The PDK used here is IHP SG13G2 with a modified .lib file: the timing, capacitance and power values were changed, while the .lef, .gds and wire RC files are unchanged. All results below are for the modified .lib, and differ from what the original PDK gives.

[config.mk]
export PLATFORM = ihp-sg13g2
export DESIGN_NAME = multicycle_sequencer_flat
export DESIGN_NICKNAME = d
export VERILOG_FILES = /design/src/rtl/multicycle_sequencer_if.sv /design/src/rtl/multicycle_sequencer.sv /design/src/flat_wrapper.sv
export SDC_FILE = /design/constraint.sdc
export NUM_CORES = 1
export LEC_CHECK = 0
export BUFFER_PORTS_ARGS = -buffer_cell sg13g2_buf_2
export CAP_MARGIN = 20
export CORE_AREA = 20 20 92 95
export DETAILED_ROUTE_END_ITERATION = 16
export DIE_AREA = 0 0 112 115
export HOLD_SLACK_MARGIN = 0.06
export LIB_FILES = /design/modified/sg13g2_stdcell_typ_1p20V_25C.lib
export PLACE_DENSITY = 0.63
export SLEW_MARGIN = 20
export SYNTH_ARGS = -nofsm -noshare
export SYNTH_HDL_FRONTEND = slang
export SYNTH_SLANG_ARGS = --single-unit
export TNS_END_PERCENT = 20
[constraint.sdc]
create_clock -name clk -period 1.45 [get_ports clk]
set_input_delay 0.145 -clock clk [delete_from_list [all_inputs] [get_ports clk]]
set_output_delay 0.145 -clock clk [all_outputs]
set_load 0.02 [all_outputs]
[src/rtl/multicycle_sequencer_if.sv]
// Control bus between the multicycle sequencer and the datapath: instruction fields and
// handshake in, mux/enable strobes out.
interface multicycle_sequencer_if;
  logic [1:0] Op;
  logic       Inmed;
  logic [3:0] func;
  logic       CondEx;
  logic       MemReady;

  logic       MemReq;
  logic       AdrSrc;
  logic       IRWrite;
  logic       PCWrite;
  logic       PCSrc;
  logic       RegWrite;
  logic       MemWrite;
  logic       MemtoReg;
  logic       ALUSrc;
  logic       FlagW;
  logic [3:0] ALUControl;
  logic       Fault;

  modport master (
    input  Op, Inmed, func, CondEx, MemReady,
    output MemReq, AdrSrc, IRWrite, PCWrite, PCSrc, RegWrite, MemWrite, MemtoReg,
           ALUSrc, FlagW, ALUControl, Fault
  );

  modport slave (
    output Op, Inmed, func, CondEx, MemReady,
    input  MemReq, AdrSrc, IRWrite, PCWrite, PCSrc, RegWrite, MemWrite, MemtoReg,
           ALUSrc, FlagW, ALUControl, Fault
  );
endinterface

[src/rtl/multicycle_sequencer.sv]
// Multicycle FETCH/DECODE/EXEC/MEM/WB control sequencer with memory wait timeout.
// Optional MULTICYCLE_PERF_CNT_EN adds RetireCnt/StallCnt performance counters.
module multicycle_sequencer #(
  parameter int WAIT_MAX = 15
) (
  input  logic                   clk,
  input  logic                   rst,
  multicycle_sequencer_if.master bus
`ifdef MULTICYCLE_PERF_CNT_EN
  ,
  output logic [15:0]            RetireCnt,
  output logic [15:0]            StallCnt
`endif
);

  typedef enum logic [3:0] {
    S_FETCH   = 4'd0,
    S_DECODE  = 4'd1,
    S_EXEC    = 4'd2,
    S_ALU_WB  = 4'd3,
    S_MEM_ADR = 4'd4,
    S_MEM_RD  = 4'd5,
    S_MEM_WB  = 4'd6,
    S_MEM_WR  = 4'd7,
    S_BRANCH  = 4'd8,
    S_FAULT   = 4'd9
  } state_t;

  localparam logic [3:0] FN_CMP  = 4'b1001;
  localparam logic [3:0] ALU_ADD = 4'b0000;
  localparam logic [8:0] WAIT_LIM = 9'(WAIT_MAX);

  state_t     r_state;
  state_t     w_next;
  logic [7:0] r_wcnt;
  logic       w_timeout;

  logic       w_memreq, w_adrsrc, w_irwrite, w_pcwrite, w_pcsrc, w_regwrite;
  logic       w_memwrite, w_memtoreg, w_alusrc, w_flagw, w_fault;
  logic [3:0] w_aluctl;

  // Fault when this wait cycle would be the WAIT_MAX-th consecutive one; a ready wins.
  assign w_timeout = ({1'b0, r_wcnt} + 9'd1) >= WAIT_LIM;

  always_comb begin
    w_next     = r_state;
    w_memreq   = 1'b0;
    w_adrsrc   = 1'b0;
    w_irwrite  = 1'b0;
    w_pcwrite  = 1'b0;
    w_pcsrc    = 1'b0;
    w_regwrite = 1'b0;
    w_memwrite = 1'b0;
    w_memtoreg = 1'b0;
    w_alusrc   = 1'b0;
    w_flagw    = 1'b0;
    w_fault    = 1'b0;
    w_aluctl   = ALU_ADD;
    case (r_state)
      S_FETCH: begin
        w_memreq = 1'b1;
        if (bus.MemReady) begin
          w_irwrite = 1'b1;
          w_pcwrite = 1'b1;
          w_next    = S_DECODE;
        end else if (w_timeout) begin
          w_next = S_FAULT;
        end
      end
      S_DECODE: begin
        case (bus.Op)
          2'b00:   w_next = S_EXEC;
          2'b11:   w_next = S_BRANCH;
          default: w_next = S_MEM_ADR;
        endcase
      end
      S_EXEC: begin
        w_aluctl = bus.func;
        w_alusrc = bus.Inmed;
        if (bus.func == FN_CMP) begin
          w_flagw = bus.CondEx;
          w_next  = S_FETCH;
        end else begin
          w_next = S_ALU_WB;
        end
      end
      S_ALU_WB: begin
        w_aluctl   = bus.func;
        w_alusrc   = bus.Inmed;
        w_regwrite = bus.CondEx;
        w_next     = S_FETCH;
      end
      S_MEM_ADR: begin
        w_alusrc = bus.Inmed;
        w_next   = (bus.Op == 2'b10) ? S_MEM_WR : S_MEM_RD;
      end
      S_MEM_RD: begin
        w_memreq = 1'b1;
        w_adrsrc = 1'b1;
        if (bus.MemReady)  w_next = S_MEM_WB;
        else if (w_timeout) w_next = S_FAULT;
      end
      S_MEM_WB: begin
        w_memtoreg = 1'b1;
        w_regwrite = bus.CondEx;
        w_next     = S_FETCH;
      end
      S_MEM_WR: begin
        // A condition-failed store never touches memory.
        if (!bus.CondEx) begin
          w_next = S_FETCH;
        end else begin
          w_memreq   = 1'b1;
          w_adrsrc   = 1'b1;
          w_memwrite = 1'b1;
          if (bus.MemReady)  w_next = S_FETCH;
          else if (w_timeout) w_next = S_FAULT;
        end
      end
      S_BRANCH: begin
        w_alusrc  = 1'b1;
        w_pcsrc   = 1'b1;
        w_pcwrite = bus.CondEx;
        w_next    = S_FETCH;
      end
      S_FAULT: w_fault = 1'b1;
      default: w_next = S_FETCH;
    endcase
  end

  always_ff @(posedge clk) begin
    if (rst) begin
      r_state <= S_FETCH;
      r_wcnt  <= 8'd0;
    end else begin
      r_state <= w_next;
      if (w_next != r_state || bus.MemReady) r_wcnt <= 8'd0;
      else if (w_memreq)                     r_wcnt <= r_wcnt + 8'd1;
    end
  end

  assign bus.MemReq     = w_memreq   & ~rst;
  assign bus.AdrSrc     = w_adrsrc   & ~rst;
  assign bus.IRWrite    = w_irwrite  & ~rst;
  assign bus.PCWrite    = w_pcwrite  & ~rst;
  assign bus.PCSrc      = w_pcsrc    & ~rst;
  assign bus.RegWrite   = w_regwrite & ~rst;
  assign bus.MemWrite   = w_memwrite & ~rst;
  assign bus.MemtoReg   = w_memtoreg & ~rst;
  assign bus.ALUSrc     = w_alusrc   & ~rst;
  assign bus.FlagW      = w_flagw    & ~rst;
  assign bus.Fault      = w_fault    & ~rst;
  assign bus.ALUControl = rst ? 4'b0000 : w_aluctl;

`ifdef MULTICYCLE_PERF_CNT_EN
  logic [15:0] r_retire;
  logic [15:0] r_stall;

  // FAULT has no exits and no requests, so both counters freeze there naturally.
  always_ff @(posedge clk) begin
    if (rst) begin
      r_retire <= 16'd0;
      r_stall  <= 16'd0;
    end else begin
      if (w_next == S_FETCH && r_state != S_FETCH) r_retire <= r_retire + 16'd1;
      if (w_memreq && !bus.MemReady && r_stall != 16'hFFFF) r_stall <= r_stall + 16'd1;
    end
  end

  assign RetireCnt = rst ? 16'd0 : r_retire;
  assign StallCnt  = rst ? 16'd0 : r_stall;
`endif

endmodule

[src/flat_wrapper.sv]
// flat-port wrapper written by rule: the top's interface ports become plain ports
module multicycle_sequencer_flat 
#(
  parameter int WAIT_MAX = 15
)
  (clk, rst, bus_Op, bus_Inmed, bus_func, bus_CondEx, bus_MemReady, bus_MemReq, bus_AdrSrc, bus_IRWrite, bus_PCWrite, bus_PCSrc, bus_RegWrite, bus_MemWrite, bus_MemtoReg, bus_ALUSrc, bus_FlagW, bus_ALUControl, bus_Fault);
  multicycle_sequencer_if bus_i ();
  input  logic clk;
  input  logic rst;
  input wire logic [$bits(bus_i.Op)-1:0] bus_Op;
  input wire logic [$bits(bus_i.Inmed)-1:0] bus_Inmed;
  input wire logic [$bits(bus_i.func)-1:0] bus_func;
  input wire logic [$bits(bus_i.CondEx)-1:0] bus_CondEx;
  input wire logic [$bits(bus_i.MemReady)-1:0] bus_MemReady;
  output wire logic [$bits(bus_i.MemReq)-1:0] bus_MemReq;
  output wire logic [$bits(bus_i.AdrSrc)-1:0] bus_AdrSrc;
  output wire logic [$bits(bus_i.IRWrite)-1:0] bus_IRWrite;
  output wire logic [$bits(bus_i.PCWrite)-1:0] bus_PCWrite;
  output wire logic [$bits(bus_i.PCSrc)-1:0] bus_PCSrc;
  output wire logic [$bits(bus_i.RegWrite)-1:0] bus_RegWrite;
  output wire logic [$bits(bus_i.MemWrite)-1:0] bus_MemWrite;
  output wire logic [$bits(bus_i.MemtoReg)-1:0] bus_MemtoReg;
  output wire logic [$bits(bus_i.ALUSrc)-1:0] bus_ALUSrc;
  output wire logic [$bits(bus_i.FlagW)-1:0] bus_FlagW;
  output wire logic [$bits(bus_i.ALUControl)-1:0] bus_ALUControl;
  output wire logic [$bits(bus_i.Fault)-1:0] bus_Fault;
  assign bus_i.Op = bus_Op;
  assign bus_i.Inmed = bus_Inmed;
  assign bus_i.func = bus_func;
  assign bus_i.CondEx = bus_CondEx;
  assign bus_i.MemReady = bus_MemReady;
  assign bus_MemReq = bus_i.MemReq;
  assign bus_AdrSrc = bus_i.AdrSrc;
  assign bus_IRWrite = bus_i.IRWrite;
  assign bus_PCWrite = bus_i.PCWrite;
  assign bus_PCSrc = bus_i.PCSrc;
  assign bus_RegWrite = bus_i.RegWrite;
  assign bus_MemWrite = bus_i.MemWrite;
  assign bus_MemtoReg = bus_i.MemtoReg;
  assign bus_ALUSrc = bus_i.ALUSrc;
  assign bus_FlagW = bus_i.FlagW;
  assign bus_ALUControl = bus_i.ALUControl;
  assign bus_Fault = bus_i.Fault;
  multicycle_sequencer #(.WAIT_MAX(WAIT_MAX)) u_core (.clk(clk), .rst(rst), .bus(bus_i));
endmodule
[ihp-sg13g2_excerpts/config.mk]
# Some lines of ihp-sg13g2/config.mk
# The design's config.mk overrides what is set with ?=.
export DONT_USE_CELLS += \
sg13g2_lgcp_1 \
sg13g2_sighold \
sg13g2_slgcp_1 \
sg13g2_dfrbp_2
export IO_PLACER_V ?= Metal2
export IO_PLACER_H ?= Metal3
export CORE_MARGIN ?= 17.5
export PLACE_DENSITY ?= 0.65
export MIN_ROUTING_LAYER    ?= Metal2
export MAX_ROUTING_LAYER    ?= Metal5
[ihp-sg13g2_excerpts/tech.lef]
# Some lines of ihp-sg13g2/lef/sg13g2_tech.lef
LAYER Metal2
  TYPE ROUTING ;
  DIRECTION VERTICAL ;
  PITCH 0.48 ;
  WIDTH 0.20 ;
END Metal2
LAYER Metal3
  TYPE ROUTING ;
  DIRECTION HORIZONTAL ;
  PITCH 0.42 ;
  WIDTH 0.20 ;
END Metal3
LAYER Metal4
  TYPE ROUTING ;
  DIRECTION VERTICAL ;
  PITCH 0.48 ;
  WIDTH 0.20 ;
END Metal4
LAYER Metal5
  TYPE ROUTING ;
  DIRECTION HORIZONTAL ;
  PITCH 0.42 ;
  WIDTH 0.20 ;
END Metal5
# Some lines of ihp-sg13g2/lef/sg13g2_stdcell.lef
SITE CoreSite
  CLASS CORE ;
  SIZE 0.48 BY 3.78 ;
END CoreSite
[ihp-sg13g2_excerpts/setRC.tcl]
# Some lines of ihp-sg13g2/setRC.tcl
# kohm/um and pF/um, for estimates until the routed wires are extracted.
set_layer_rc -layer Metal2 -resistance 2.53519E-03 -capacitance 1.69121E-04
set_layer_rc -layer Metal3 -resistance 1.54329E-03 -capacitance 1.82832E-04
set_layer_rc -layer Metal4 -resistance 6.31424E-04 -capacitance 1.66454E-04
set_layer_rc -layer Metal5 -resistance 6.84051E-04 -capacitance 8.57431E-05
set_wire_rc -signal -resistance 2.07259E-03 -capacitance 1.73072E-04
set_wire_rc -clock -resistance 2.48603E-03 -capacitance 1.44812E-04
[ihp-sg13g2_excerpts/modified/cells.lib]
/* Modified .lib (not the original IHP SG13G2 values) */
/* An excerpt, not the whole library; the values are the modified ones that the flow read. Cells:
   for some kinds of gate, the type with the most instances after synthesis (run 1). It also covers
   part of the worst setup path after layout (run 1). Some of that path's arcs have their delay
   table, with only the index points near the path's slews and loads. Further tables are examples,
   with their first few index points only. Other cells, attributes and tables are omitted. */
/* /design/modified/sg13g2_stdcell_typ_1p20V_25C.lib (modified) */
library (sg13g2_stdcell_typ_1p20V_25C) {
  delay_model : table_lookup;
  capacitive_load_unit (1,pf);
  leakage_power_unit : "1pW";
  time_unit : "1ns";
  voltage_unit : "1V";
  nom_voltage : 1.2;
  power_lut_template (POWER_7x7ds1) {
    variable_1 : input_transition_time;
    variable_2 : total_output_net_capacitance;
  }
  lu_table_template (TIMING_DELAY_7x7ds1) {
    variable_1 : input_net_transition;
    variable_2 : total_output_net_capacitance;
  }
  power_lut_template (passive_POWER_7x1ds1) {
    variable_1 : input_transition_time;
  }
  cell (sg13g2_a21oi_1) {
    area : 9.072;
    cell_leakage_power : 72.1205;
    pin (Y) {
      direction : "output";
      function : "!((A1*A2)+B1)";
      timing () {
        related_pin : "A1";
        timing_sense : negative_unate;
        timing_type : combinational;
        cell_rise (TIMING_DELAY_7x7ds1) {
          index_1 ("0.0186, 0.0966");
          index_2 ("0.001, 0.0234, 0.039");
          values ( \
            "0.0548849, 0.209083, 0.314421", \
            "0.0849979, 0.24706, 0.352894" \
          );
        }
      }
      internal_power () {
        related_pin : "B1";
        rise_power (POWER_7x7ds1) {
          index_1 ("0.0186, 0.0966");
          index_2 ("0.001, 0.0234");
          values ( \
            "0.00370403, 0.00444306", \
            "0.00360585, 0.00403202" \
          );
        }
      }
    }
    pin (A1) {
      direction : "input";
      capacitance : 0.0030742;
      rise_capacitance : 0.00304564;
      fall_capacitance : 0.00310276;
    }
    pin (A2) {
      direction : "input";
      capacitance : 0.00311048;
      rise_capacitance : 0.00315774;
      fall_capacitance : 0.00306322;
    }
    pin (B1) {
      direction : "input";
      capacitance : 0.00293586;
      rise_capacitance : 0.00300778;
      fall_capacitance : 0.00286395;
    }
  }
  cell (sg13g2_and2_1) {
    area : 9.072;
    cell_leakage_power : 90.8226;
    pin (X) {
      direction : "output";
      function : "(A*B)";
      timing () {
        related_pin : "B";
        timing_sense : positive_unate;
        timing_type : combinational;
        cell_rise (TIMING_DELAY_7x7ds1) {
          index_1 ("0.0186, 0.0966");
          index_2 ("0.001, 0.0234, 0.039");
          values ( \
            "0.0885805, 0.174634, 0.229121", \
            "0.127227, 0.214267, 0.268825" \
          );
        }
      }
    }
    pin (A) {
      direction : "input";
      capacitance : 0.00269511;
      rise_capacitance : 0.00269703;
      fall_capacitance : 0.00269318;
    }
    pin (B) {
      direction : "input";
      capacitance : 0.00268829;
      rise_capacitance : 0.00274487;
      fall_capacitance : 0.0026317;
    }
  }
  cell (sg13g2_buf_4) {
    area : 14.5152;
    cell_leakage_power : 188.918;
    pin (X) {
      direction : "output";
      function : "A";
    }
    pin (A) {
      direction : "input";
      capacitance : 0.00303576;
      rise_capacitance : 0.00316454;
      fall_capacitance : 0.00290699;
    }
  }
  cell (sg13g2_buf_8) {
    area : 23.5872;
    pin (X) {
      direction : "output";
      function : "A";
      timing () {
        related_pin : "A";
        timing_sense : positive_unate;
        timing_type : combinational;
        cell_rise (TIMING_DELAY_7x7ds1) {
          index_1 ("0.0186, 0.0966");
          index_2 ("0.001, 0.1872");
          values ( \
            "0.0838056, 0.193066", \
            "0.140518, 0.251543" \
          );
        }
      }
    }
    pin (A) {
      direction : "input";
      capacitance : 0.00702394;
      rise_capacitance : 0.00714126;
      fall_capacitance : 0.00690663;
    }
  }
  cell (sg13g2_dfrbpq_1) {
    area : 48.9888;
    cell_leakage_power : 285.889;
    pin (Q) {
      direction : "output";
      function : "IQ";
    }
    pin (CLK) {
      direction : "input";
      capacitance : 0.00285277;
      rise_capacitance : 0.00305843;
      fall_capacitance : 0.00261283;
      internal_power () {
        rise_power (passive_POWER_7x1ds1) {
          index_1 ("0.0186, 0.0966, 0.174");
          values ( \
            "0.0154655, 0.0149247, 0.0149617" \
          );
        }
      }
    }
    pin (D) {
      direction : "input";
      capacitance : 0.00146221;
      rise_capacitance : 0.00145182;
      fall_capacitance : 0.00147261;
    }
    pin (RESET_B) {
      direction : "input";
      capacitance : 0.00523926;
      rise_capacitance : 0.00524949;
      fall_capacitance : 0.00523073;
    }
    ff (IQ,IQN) {
      clear : "RESET_B'";
      clocked_on : "CLK";
      next_state : "D";
    }
  }
  cell (sg13g2_dfrbpq_2) {
    area : 50.8032;
    pin (Q) {
      direction : "output";
      function : "IQ";
      timing () {
        related_pin : "CLK";
        timing_sense : non_unate;
        timing_type : rising_edge;
        cell_fall (TIMING_DELAY_7x7ds1) {
          index_1 ("0.0186, 0.0966");
          index_2 ("0.001, 0.0468");
          values ( \
            "0.18014, 0.247503", \
            "0.220723, 0.288008" \
          );
        }
      }
    }
    pin (CLK) {
      direction : "input";
      capacitance : 0.00286243;
      rise_capacitance : 0.00306844;
      fall_capacitance : 0.00262208;
    }
    pin (D) {
      direction : "input";
      capacitance : 0.00146598;
      rise_capacitance : 0.00145573;
      fall_capacitance : 0.00147624;
    }
    pin (RESET_B) {
      direction : "input";
      capacitance : 0.00528464;
      rise_capacitance : 0.00529531;
      fall_capacitance : 0.00527575;
    }
    ff (IQ,IQN) {
      clear : "RESET_B'";
      clocked_on : "CLK";
      next_state : "D";
    }
  }
  cell (sg13g2_inv_1) {
    area : 5.4432;
    cell_leakage_power : 46.6224;
    pin (Y) {
      direction : "output";
      function : "!(A)";
      timing () {
        related_pin : "A";
        timing_sense : negative_unate;
        timing_type : combinational;
        cell_rise (TIMING_DELAY_7x7ds1) {
          index_1 ("0.0186, 0.0966");
          index_2 ("0.001, 0.0234, 0.039");
          values ( \
            "0.0240607, 0.0993294, 0.14992", \
            "0.0466051, 0.149033, 0.20164" \
          );
        }
      }
    }
    pin (A) {
      direction : "input";
      capacitance : 0.00223661;
      rise_capacitance : 0.00227698;
      fall_capacitance : 0.00219625;
    }
  }
  cell (sg13g2_mux2_1) {
    area : 18.144;
    cell_leakage_power : 187.218;
    pin (X) {
      direction : "output";
      function : "(!S*A0)+(S*A1)";
      timing () {
        related_pin : "A0";
        timing_sense : positive_unate;
        timing_type : combinational;
        cell_rise (TIMING_DELAY_7x7ds1) {
          index_1 ("0.0186, 0.0966, 0.174");
          index_2 ("0.001, 0.0234");
          values ( \
            "0.113533, 0.215019", \
            "0.164568, 0.266532", \
            "0.199297, 0.302544" \
          );
        }
      }
    }
    pin (A0) {
      direction : "input";
      capacitance : 0.00266933;
      rise_capacitance : 0.00271009;
      fall_capacitance : 0.00262856;
    }
    pin (A1) {
      direction : "input";
      capacitance : 0.00276923;
      rise_capacitance : 0.00280982;
      fall_capacitance : 0.00272863;
    }
    pin (S) {
      direction : "input";
      capacitance : 0.0048483;
      rise_capacitance : 0.00489273;
      fall_capacitance : 0.00480387;
    }
  }
  cell (sg13g2_nand3_1) {
    area : 9.072;
    cell_leakage_power : 82.8256;
    pin (Y) {
      direction : "output";
      function : "!(A*B*C)";
      timing () {
        related_pin : "A";
        timing_sense : negative_unate;
        timing_type : combinational;
        cell_rise (TIMING_DELAY_7x7ds1) {
          index_1 ("0.0186, 0.0966");
          index_2 ("0.001, 0.0234");
          values ( \
            "0.0412459, 0.143913", \
            "0.0793637, 0.213112" \
          );
        }
      }
    }
    pin (A) {
      direction : "input";
      capacitance : 0.00276458;
      rise_capacitance : 0.00279911;
      fall_capacitance : 0.00273005;
    }
    pin (B) {
      direction : "input";
      capacitance : 0.00288911;
      rise_capacitance : 0.00299031;
      fall_capacitance : 0.00278791;
    }
    pin (C) {
      direction : "input";
      capacitance : 0.00286;
      rise_capacitance : 0.00297624;
      fall_capacitance : 0.00274377;
    }
  }
  cell (sg13g2_nor2_1) {
    area : 7.2576;
    cell_leakage_power : 46.4372;
    pin (Y) {
      direction : "output";
      function : "!(A+B)";
      internal_power () {
        related_pin : "B";
        rise_power (POWER_7x7ds1) {
          index_1 ("0.0186, 0.0966, 0.174");
          index_2 ("0.001, 0.0234");
          values ( \
            "0.00231879, 0.0027525", \
            "0.0022322, 0.00248956", \
            "0.00239216, 0.0024666" \
          );
        }
      }
    }
    pin (A) {
      direction : "input";
      capacitance : 0.00346638;
      rise_capacitance : 0.00343389;
      fall_capacitance : 0.00349887;
    }
    pin (B) {
      direction : "input";
      capacitance : 0.00332773;
      rise_capacitance : 0.00341176;
      fall_capacitance : 0.00324369;
    }
  }
  cell (sg13g2_nor2_2) {
    area : 10.8864;
    pin (Y) {
      direction : "output";
      function : "!(A+B)";
      timing () {
        related_pin : "B";
        timing_sense : negative_unate;
        timing_type : combinational;
        cell_rise (TIMING_DELAY_7x7ds1) {
          index_1 ("0.0186, 0.0966");
          index_2 ("0.001, 0.0234, 0.039");
          values ( \
            "0.0279548, 0.0893855, 0.130477", \
            "0.0464264, 0.119918, 0.161933" \
          );
        }
      }
    }
    pin (A) {
      direction : "input";
      capacitance : 0.00661578;
      rise_capacitance : 0.00656366;
      fall_capacitance : 0.00666791;
    }
    pin (B) {
      direction : "input";
      capacitance : 0.00638892;
      rise_capacitance : 0.00655628;
      fall_capacitance : 0.00622156;
    }
  }
  cell (sg13g2_o21ai_1) {
    area : 9.072;
    cell_leakage_power : 75.984;
    pin (Y) {
      direction : "output";
      function : "!((A1+A2)*B1)";
      timing () {
        related_pin : "A1";
        timing_sense : negative_unate;
        timing_type : combinational;
        cell_rise (TIMING_DELAY_7x7ds1) {
          index_1 ("0.0186, 0.0966, 0.174");
          index_2 ("0.001, 0.0234, 0.039");
          values ( \
            "0.0721888, 0.241517, 0.357463", \
            "0.102976, 0.276515, 0.392766", \
            "0.122995, 0.306466, 0.423143" \
          );
        }
      }
    }
    pin (A1) {
      direction : "input";
      capacitance : 0.00293325;
      rise_capacitance : 0.00301384;
      fall_capacitance : 0.00285266;
    }
    pin (A2) {
      direction : "input";
      capacitance : 0.00290632;
      rise_capacitance : 0.00306896;
      fall_capacitance : 0.00274368;
    }
    pin (B1) {
      direction : "input";
      capacitance : 0.00279238;
      rise_capacitance : 0.00287067;
      fall_capacitance : 0.00271409;
    }
  }
  cell (sg13g2_or2_2) {
    area : 10.8864;
    pin (X) {
      direction : "output";
      function : "(A+B)";
      timing () {
        related_pin : "B";
        timing_sense : positive_unate;
        timing_type : combinational;
        cell_fall (TIMING_DELAY_7x7ds1) {
          index_1 ("0.0186, 0.0966");
          index_2 ("0.001, 0.0468");
          values ( \
            "0.172483, 0.291102", \
            "0.224324, 0.343314" \
          );
        }
      }
    }
    pin (A) {
      direction : "input";
      capacitance : 0.00238241;
      rise_capacitance : 0.00237104;
      fall_capacitance : 0.00239379;
    }
    pin (B) {
      direction : "input";
      capacitance : 0.00221512;
      rise_capacitance : 0.00226595;
      fall_capacitance : 0.00216428;
    }
  }
  cell (sg13g2_or4_1) {
    area : 14.5152;
    cell_leakage_power : 79.4298;
    pin (X) {
      direction : "output";
      function : "(A+B+C+D)";
    }
    pin (A) {
      direction : "input";
      capacitance : 0.00251021;
      rise_capacitance : 0.00252299;
      fall_capacitance : 0.00249744;
    }
    pin (B) {
      direction : "input";
      capacitance : 0.00242224;
      rise_capacitance : 0.00245628;
      fall_capacitance : 0.0023882;
    }
    pin (C) {
      direction : "input";
      capacitance : 0.00239046;
      rise_capacitance : 0.00243991;
      fall_capacitance : 0.00234102;
    }
    pin (D) {
      direction : "input";
      capacitance : 0.00231082;
      rise_capacitance : 0.00241197;
      fall_capacitance : 0.00220967;
    }
  }
  cell (sg13g2_tiehi) {
    area : 7.2576;
    cell_leakage_power : 27.2911;
    pin (L_HI) {
      direction : "output";
      function : "1";
    }
  }
  cell (sg13g2_xnor2_1) {
    area : 14.5152;
    cell_leakage_power : 105.174;
    pin (Y) {
      direction : "output";
      function : "!(A^B)";
      timing () {
        related_pin : "A";
        timing_sense : non_unate;
        timing_type : combinational;
        cell_rise (TIMING_DELAY_7x7ds1) {
          index_1 ("0.0186, 0.0966, 0.174");
          index_2 ("0.001, 0.0234");
          values ( \
            "0.0565719, 0.193872", \
            "0.0852153, 0.227326", \
            "0.103009, 0.256222" \
          );
        }
      }
    }
    pin (A) {
      direction : "input";
      capacitance : 0.00449743;
      rise_capacitance : 0.00452398;
      fall_capacitance : 0.00447088;
    }
    pin (B) {
      direction : "input";
      capacitance : 0.00407065;
      rise_capacitance : 0.00408769;
      fall_capacitance : 0.00405361;
    }
  }
}
# results with the modified .lib
[The excerpt's cells in the synthesized netlist (run 1)]
Instances and area
  nor2_1: number 15, area of all instances 108.9 um^2
  dfrbpq_1: number 12, area of all instances 587.9 um^2
  a21oi_1: number 11, area of all instances 99.8 um^2
  and2_1: number 8, area of all instances 72.6 um^2
  nand3_1: number 7, area of all instances 63.5 um^2
  buf_4: number 5, area of all instances 72.6 um^2
  xnor2_1: number 5, area of all instances 72.6 um^2
  inv_1: number 4, area of all instances 21.8 um^2
  o21ai_1: number 3, area of all instances 27.2 um^2
  buf_8: number 1, area of all instances 23.6 um^2
  mux2_1: number 1, area of all instances 18.1 um^2
  or4_1: number 1, area of all instances 14.5 um^2
  tiehi: number 1, area of all instances 7.3 um^2
  other types (19): number 78, area of all instances 925.2 um^2
  all cells: number 152, area of all instances 2115.4 um^2

[Cell delays on the worst setup path of the routed design (run 1)]
Loads are pin plus wire capacitance. Wire resistance can move a delay away from a plain table lookup.
Start of the path
  kind: register to output
  clock arrival at the launching flip-flop: 0.2648 ns
Arc by arc
  dfrbpq_2: pins CLK -> Q, transitions rise -> fall, wire delay to the input 0.0000 ns, input transition 0.0694 ns, load capacitance 0.0188 pF, cell delay 0.2325 ns, arrival at the output 0.4973 ns
  buf_8: pins A -> X, transitions fall -> fall, wire delay to the input 0.0004 ns, input transition 0.0448 ns, load capacitance 0.0172 pF, cell delay 0.1218 ns, arrival at the output 0.6196 ns
  buf_8: pins A -> X, transitions fall -> fall, wire delay to the input 0.0003 ns, input transition 0.0341 ns, load capacitance 0.0049 pF, cell delay 0.1077 ns, arrival at the output 0.7276 ns
  or2_2: pins B -> X, transitions fall -> fall, wire delay to the input 0.0000 ns, input transition 0.0272 ns, load capacitance 0.0221 pF, cell delay 0.2328 ns, arrival at the output 0.9604 ns
  nor2_2: pins B -> Y, transitions fall -> rise, wire delay to the input 0.0003 ns, input transition 0.0908 ns, load capacitance 0.0151 pF, cell delay 0.0907 ns, arrival at the output 1.0514 ns
  and2_1: pins B -> X, transitions rise -> rise, wire delay to the input 0.0001 ns, input transition 0.0786 ns, load capacitance 0.0096 pF, cell delay 0.1514 ns, arrival at the output 1.2029 ns
  buf_8: pins A -> X, transitions rise -> rise, wire delay to the input 0.0001 ns, input transition 0.0638 ns, load capacitance 0.0247 pF, cell delay 0.1306 ns, arrival at the output 1.3336 ns
End of the path
  data arrival time: 1.3341 ns
  data required time: 1.3050 ns
  path slack: -0.0291 ns

# results with the modified .lib
==> impl_metrics.tcl, run 1 <==
set metrics [dict create \
    synth.most_common_cell "nor2_1" \
    rows 19 \
    crit_buf_inv 3 \
    ys_top_cells_by_area "dfrbpq_1, nor3_2, nor2_1, a21oi_1, buf_16" \
    drt-total-wl_um 5227 \
    p_seq_share_pct 37.7 \
    fillers 301 \
    min_path_type "primary input to flop" \
    pwr-share-comb_pct 54.6 \
    drt_iter0_markers 107 \
    io_pins 26 \
    postRouteAntennaNets 0 \
    leakagePower_nw 77.24 \
    yosys.area.top_type "dfrbpq_1" \
    end_kind "output pin" \
    setup_viol 14 \
    yosys_warnings 1 \
    startpoint "u_core.r_state[2]" \
    timing.rr.start "u_core.r_state[0]" \
    drt-metal2-wl_um 3090 \
    synth_common_cells "nor2_1, dfrbpq_1, a21oi_1, nor3_1" \
    min_from "bus_Op[0]" \
    grt_pass1_vias 1322 \
    worst-path-max-fanout 4 \
    finalNetCount 243 \
    cp.required_ps 1310 \
    ys_ff_latch 12 \
    htree_levels 1 \
    maxSlewHeadroom_pct 87.66 \
    critPathArrivalTime_ps 1330 \
    wl_metal3_um 1832 \
    worst_slack_ps -29.10 \
    synth_flop_cell "dfrbpq_1" \
    avgSynthCellArea_um2 13.92 \
    ctsLongestPathBuffers 2 \
    cpPeakStageDelay_ps 230 \
    crit_top_cell "buf_8" \
    status "finished, violations left" \
    synth_area_um2 2116 \
    drive_gt1_share_pct 32.61 \
    synth_cell_type_count 32 \
    initial_core_util_pct 41.19 \
    fin_hold_ws_ps 219.8 \
    globalplace.congestion 0.4799 \
    numPortBuffers 25 \
    wl_per_cell_um 22.73 \
    pwr-share-clk_pct 7.7 \
    min_period_over_period_pct 102.0 \
    yosys.area.top_type_share_pct 27.79 \
    clk_pin_slew_worst_paths_ps 70 \
    drv_cap 0 \
    internal_power_mw 1.357 \
    place.detailed.hpwl_um 3862 \
    drv_fanout 0 \
    num_vias 1344 \
    area_growth_pct 41.08 \
    worstSetupStartpointType "flop" \
    path_delay_family "simple AND/OR/NAND/NOR gates" \
    finalCriticalPeriod_ps 1479 \
    tritoncts "done" \
    fin_util_pct 58.11 \
    die_height_um 115 \
    clkSinkCount 12 \
    die_w_um 112 \
    slowest_stage "dfrbpq_2" \
    switching_share_pct 30.53 \
    synth_cells 152 \
    antenna_found_initial 0 \
    grt_max_degree 9 \
    clock_skew_ps 3.996 \
    max_freq_mhz 676.1 \
    setup.worst_path.class "flop to output pin" \
    tightestPinTransition_ps 309.4 \
    design.die.area_um2 12880 \
    design_area_um2 2985 \
    clockRootBuffer "buf_4" \
    insertion_delay_ps 260 \
    antennaDiodeCount 0 \
    grt_setup_unrepaired "true" \
    ir_drop_mv 5.538 \
    crit_chain "buf_8, buf_8, or2_2, nor2_2, and2_1, buf_8" \
    viasPerCell 5.843 \
    wl_metal4_um 304 \
    tns_ps -274.9 \
    grt_pass1_wl_um 8359 \
    power_mw 1.954 \
    failed_checks "setup timing" \
    first_pass_iters 4 \
    place_area_um2 2462 \
    grtUsageTotal_pct 5.809 \
    core_um2 5137 \
    drc_errors 0 \
    ys_seq_area_share_pct 27.79 \
    drv_slew 0 \
    switching_power_uw 596.5 \
    power.density_nw_per_um2 654.7 \
    taps 0 \
    hold_viol 0 \
    overflow 0 \
    cts_buffers 3 \
]
[stage by stage]
step	std cells	setup slack, ps
after floorplan	163	29.93
after global placement	210	-90.82
after detailed placement	210	-111.1
after CTS	229	-52.99
after global routing	230	-138.1
final	230	-29.10
[sequential cells by signal, summed over array words and instances, names as in the netlist]
signal,flops
u_core.r_wcnt,8
u_core.r_state,4
[path summary, 6_finish.rpt]
| kind | cells past startpoint | slack (ps) | end |
|---|---|---|---|
| worst max-delay path | 6 | -30 | bus_ALUControl[1] |
| worst min-delay path | 4 | 220 | u_core.r_state[1] |
| worst min register to register | 2 | 360 | u_core.r_wcnt[7] |
| worst max register to register | 7 | -30 | u_core.r_wcnt[0] |
[area by class of cell]
cell class / instances / area, um^2 / share of cell area (%)
repair buffers: 77 / 883.6 / 29.60
inverters: 4 / 23.59 / 0.7903
clock buffers: 3 / 43.55 / 1.459
multi-input cells: 122 / 1352 / 45.29
flip-flops and latches: 12 / 595.1 / 19.94
tie cells: 12 / 87.09 / 2.918
[metal layers]
metal / track usage [%] / vias to the layer above / share of wire (%)
Metal5: 0 / - / 0
Metal2: 17.45 / 603 / 59
Metal3: 7.244 / 54 / 35
Metal4: 0.1576 / 0 / 5.8
Metal1: - / 687 / -
[power groups by stage]
stage	sequential, mW	combinational (mW)	clock (mW)
final	0.736	1.07	0.151
after global routing	0.736	1.15	0.168
after CTS	0.733	0.959	0.158
after detailed placement	0.747	0.739	0
after global placement	0.745	0.729	0
after floorplan	0.730	0.608	0
[repair_timing]
item / in CTS / in global routing
hold endpoints to repair: 0 / 0
gates resized for setup: 32 / 16
setup buffers: 17 / 1
endpoints found under the setup margin: 24 / 22
pin swaps: 8 / 7
hold buffers: 0 / 0
[placed cells by master, fill, tap and decap left out, types with 3 or more instances in the layout]
cell,count
buf_1,34
nor3_1,6
and3_1,3
dfrbpq_2,4
nor3_2,13
xor2_1,4
nand2_1,5
nor4_1,5
buf_2,26
nand2b_1,4
tiehi,12
buf_8,17
buf_4,3
inv_1,3
a21o_1,3
nor2_1,12
o21ai_1,3
a21oi_1,10
and2_1,8
dfrbpq_1,8
nand3_1,7
xnor2_1,5
nor2_2,3
a22oi_1,4
nand4_1,3
nor2b_1,9
[worst register-to-register path, delay by kind of cell (launching register included)]
kind	cells	stage delay, ps
compound gates	1	110
buf+inv	2	320
flops	1	250
simple gates	4	670
[logic make-up (layout without fill, tap and decap cells)]
group | after synthesis | after routing | share of synthesized area, %
buffers and inverters | 17 | 84 | 11.66
and+or+nand+nor | 88 | 88 | 41.34
other | 1 | 12 | 0.3431
DFF | 12 | 12 | 27.79
xor gates and xnor gates | 9 | 9 | 6.175
AOI/OAI and AO/OA | 24 | 24 | 11.83
muxes | 1 | 1 | 0.8577
Note: power is estimated with default switching activity, not from simulation.
==> run 2: changes to the inputs <==
- ABC_AREA: unset -> 1
- PLACE_DENSITY: 0.63 -> 0.62
# results with the modified .lib
==> run 2 against run 1 <==
  * Wire length shrank 19%
  * Largest cell class unchanged
  * Count of clock-buffer cells in the layout did not move
  * Power shrank 11%
  * Critical path type unchanged
  * Sequential power grew 1%
  * Clock power grew 7%
  * The flow now finishes without violations
==> impl_metrics.tcl, run 2 <==
set metrics [dict create \
    status "finished, final reports clean" \
    place_ws_ps 1.453 \
    antenna_found_initial 0 \
    ctsLongestPathBuffers 2 \
    avgSynthCellArea_um2 12.11 \
    yosys.area.top_type_share_pct 28.40 \
    wl_metal3_um 1889 \
    setup_viol 0 \
    dp_cells 215 \
    regMostFlops "u_core.r_wcnt" \
    ctsHoldBuffers 0 \
    hold_viol 0 \
    drc_errors 0 \
    cts_buffers 3 \
    worst_slack_ps 57.19 \
    grt_max_degree 9 \
    tritoncts "done" \
    maxUsedRoutingLayer "Metal4" \
    clockRootBuffer "buf_4" \
    largest_reg_flops 8 \
    area_growth_pct 26.47 \
    synth_flop_cell "dfrbpq_1" \
    viasPerCell 5.022 \
    initial_core_util_pct 40.30 \
    critPathArrivalTime_ps 1250 \
    worst-path-max-fanout 7 \
    place.detailed.hpwl_um 3460 \
    r2r_setup_slack_ps 70 \
    synth_cell_type_count 22 \
    cp.required_ps 1310 \
    synth_cells 171 \
    overflow 0 \
    tightestPinTransition_ps 262.8 \
    maxSlewHeadroom_pct 89.52 \
    drive_gt1_share_pct 36.56 \
    yosys.area.top_type "dfrbpq_1" \
    drt-metal2-wl_um 2190 \
    clkSinkCount 12 \
    synth_xor_area_share_pct 4.207 \
    synth_mux_area_share_pct 0 \
    worstSetupStartpointType "flop" \
    reg_top3 "u_core.r_wcnt x8, u_core.r_state x4" \
    num_vias 1140 \
    min_period_over_period_pct 96.06 \
    drt_iter0_markers 73 \
    layout_common_cells "inv_1, nor2_1, buf_2" \
    rows 19 \
    drt-total-wl_um 4234 \
    synth_area_um2 2070 \
    antennaDiodeCount 0 \
    numPortBuffers 25 \
    synthSimpleGateAreaFrac_pct 48.03 \
    die_height_um 115 \
    globalplace.congestion 0.5345 \
    synth_compound_area_share_pct 3.067 \
    ys_top_cells_by_area "dfrbpq_1, nor2_1, nor3_2, nor3_1, inv_1" \
    clock_skew_ps 14.83 \
    ys_seq_area_share_pct 28.40 \
    drv_fanout 0 \
    design.die.area_um2 12880 \
    wl_metal4_um 154 \
    die_w_um 112 \
    finalCriticalPeriod_ps 1393 \
    drv_cap 0 \
    ys_ff_latch 12 \
    grtUsageTotal_pct 4.785 \
    grt_pass1_wl_um 6890 \
    end_kind "output pin" \
    yosys_warnings 1 \
    clk_pin_slew_worst_paths_ps 80 \
    core_um2 5137 \
    grt_setup_unrepaired "true" \
    min_path_type "primary input to flop" \
    drv_slew 0 \
    max_freq_mhz 718.0 \
    postRouteAntennaNets 0 \
    io_pins 26 \
    synth_common_cells "inv_1, nor2_1, nor3_1, nor3_2, dfrbpq_1" \
    grt_pass1_vias 1177 \
    finalNetCount 240 \
    taps 0 \
    stdcell_count 227 \
    leakagePower_nw 81.84 \
    first_pass_iters 4 \
    ir_drop_mv 6.479 \
    htree_levels 1 \
    insertion_delay_ps 280 \
    synth_comb_area_leader "simple AND/OR/NAND/NOR gates" \
    wl_per_cell_um 18.65 \
    final_common_cell "inv_1" \
    setup.worst_path.class "flop to output pin" \
    power.density_nw_per_um2 667.7 \
]
run 2: cell types whose count changed after synthesis, sizes merged, moves of 6 or more:
cell,change
inv,+37
nor2,+26
nor3,+13
buf,-10
and2,-8
nand3,-7
a21oi,-6
run 2: cells by family after synthesis:
group | count (synthesis)
simple gates | 101
compound gates | 7
xor+xnor | 6
buf+inv | 44
flops | 12
other cells | 1
run 2: area by class of cell:
type / instances / area, um^2
clock buffers: 3 / 43.55
fillers: 331 / 2518
inverters: 41 / 275.8
multi-input cells: 114 / 1210
flip-flops and latches: 12 / 595.1
tie cells: 12 / 87.09
repair buffers: 45 / 406.4
run 2: routing by layer:
layer | vias up | global-route usage (%)
Metal4 | 0 | 0
Metal2 | 464 | 12.14
Metal1 | 642 | -
Metal5 | - | 0
Metal3 | 34 | 7.666
run 2: power breakdown:
group / internal [mW] / switching [mW] / total (mW)
combinational: 0.319 / 0.522 / 0.840
clock: 0.0824 / 0.0795 / 0.162
sequential: 0.707 / 0.0387 / 0.746
run 2: repair_timing:
| item | in CTS | in global routing |
|---|---|---|
| pin swaps | 0 | 2 |
| cloned | 0 | 0 |
| gates resized for setup | 6 | 16 |
| setup endpoints to repair | 14 | 16 |
| setup buffers | 0 | 9 |
run 2: path summary, 6_finish.rpt:
kind | from | to | cells past startpoint
setup / recovery | u_core.r_state[0] | bus_Fault | 7
hold / removal | rst | u_core.r_state[0] | 2
setup reg to reg | u_core.r_state[0] | u_core.r_wcnt[4] | 9
hold reg to reg | u_core.r_wcnt[7] | u_core.r_wcnt[7] | 2
run 2: through the flow:
stage          total power [mW]  setup TNS [ps]  instance area [um^2]  hold slack [ps]  utilization, %
6_report                  1.748               0                  2618            115.9           50.97
5_1_grt                   1.861          -300.6                  2618            120.0           50.97
4_1_cts                   1.693               0                  2462            106.0           47.93
3_5_place_dp              1.522               0                  2397            356.8           46.66
2_1_floorplan             1.392               0                  2150            323.8               -
3_3_place_gp              1.513               0                  2397            343.8           46.66
run 2: worst max-delay path, cell delays in order, from the launching register on:
cell and delay, ps:
dfrbpq_2 300, inv_8 50, nor2_2 90, inv_4 50, nor3_2 80, buf_2 160
nor2b_2 110, buf_8 130
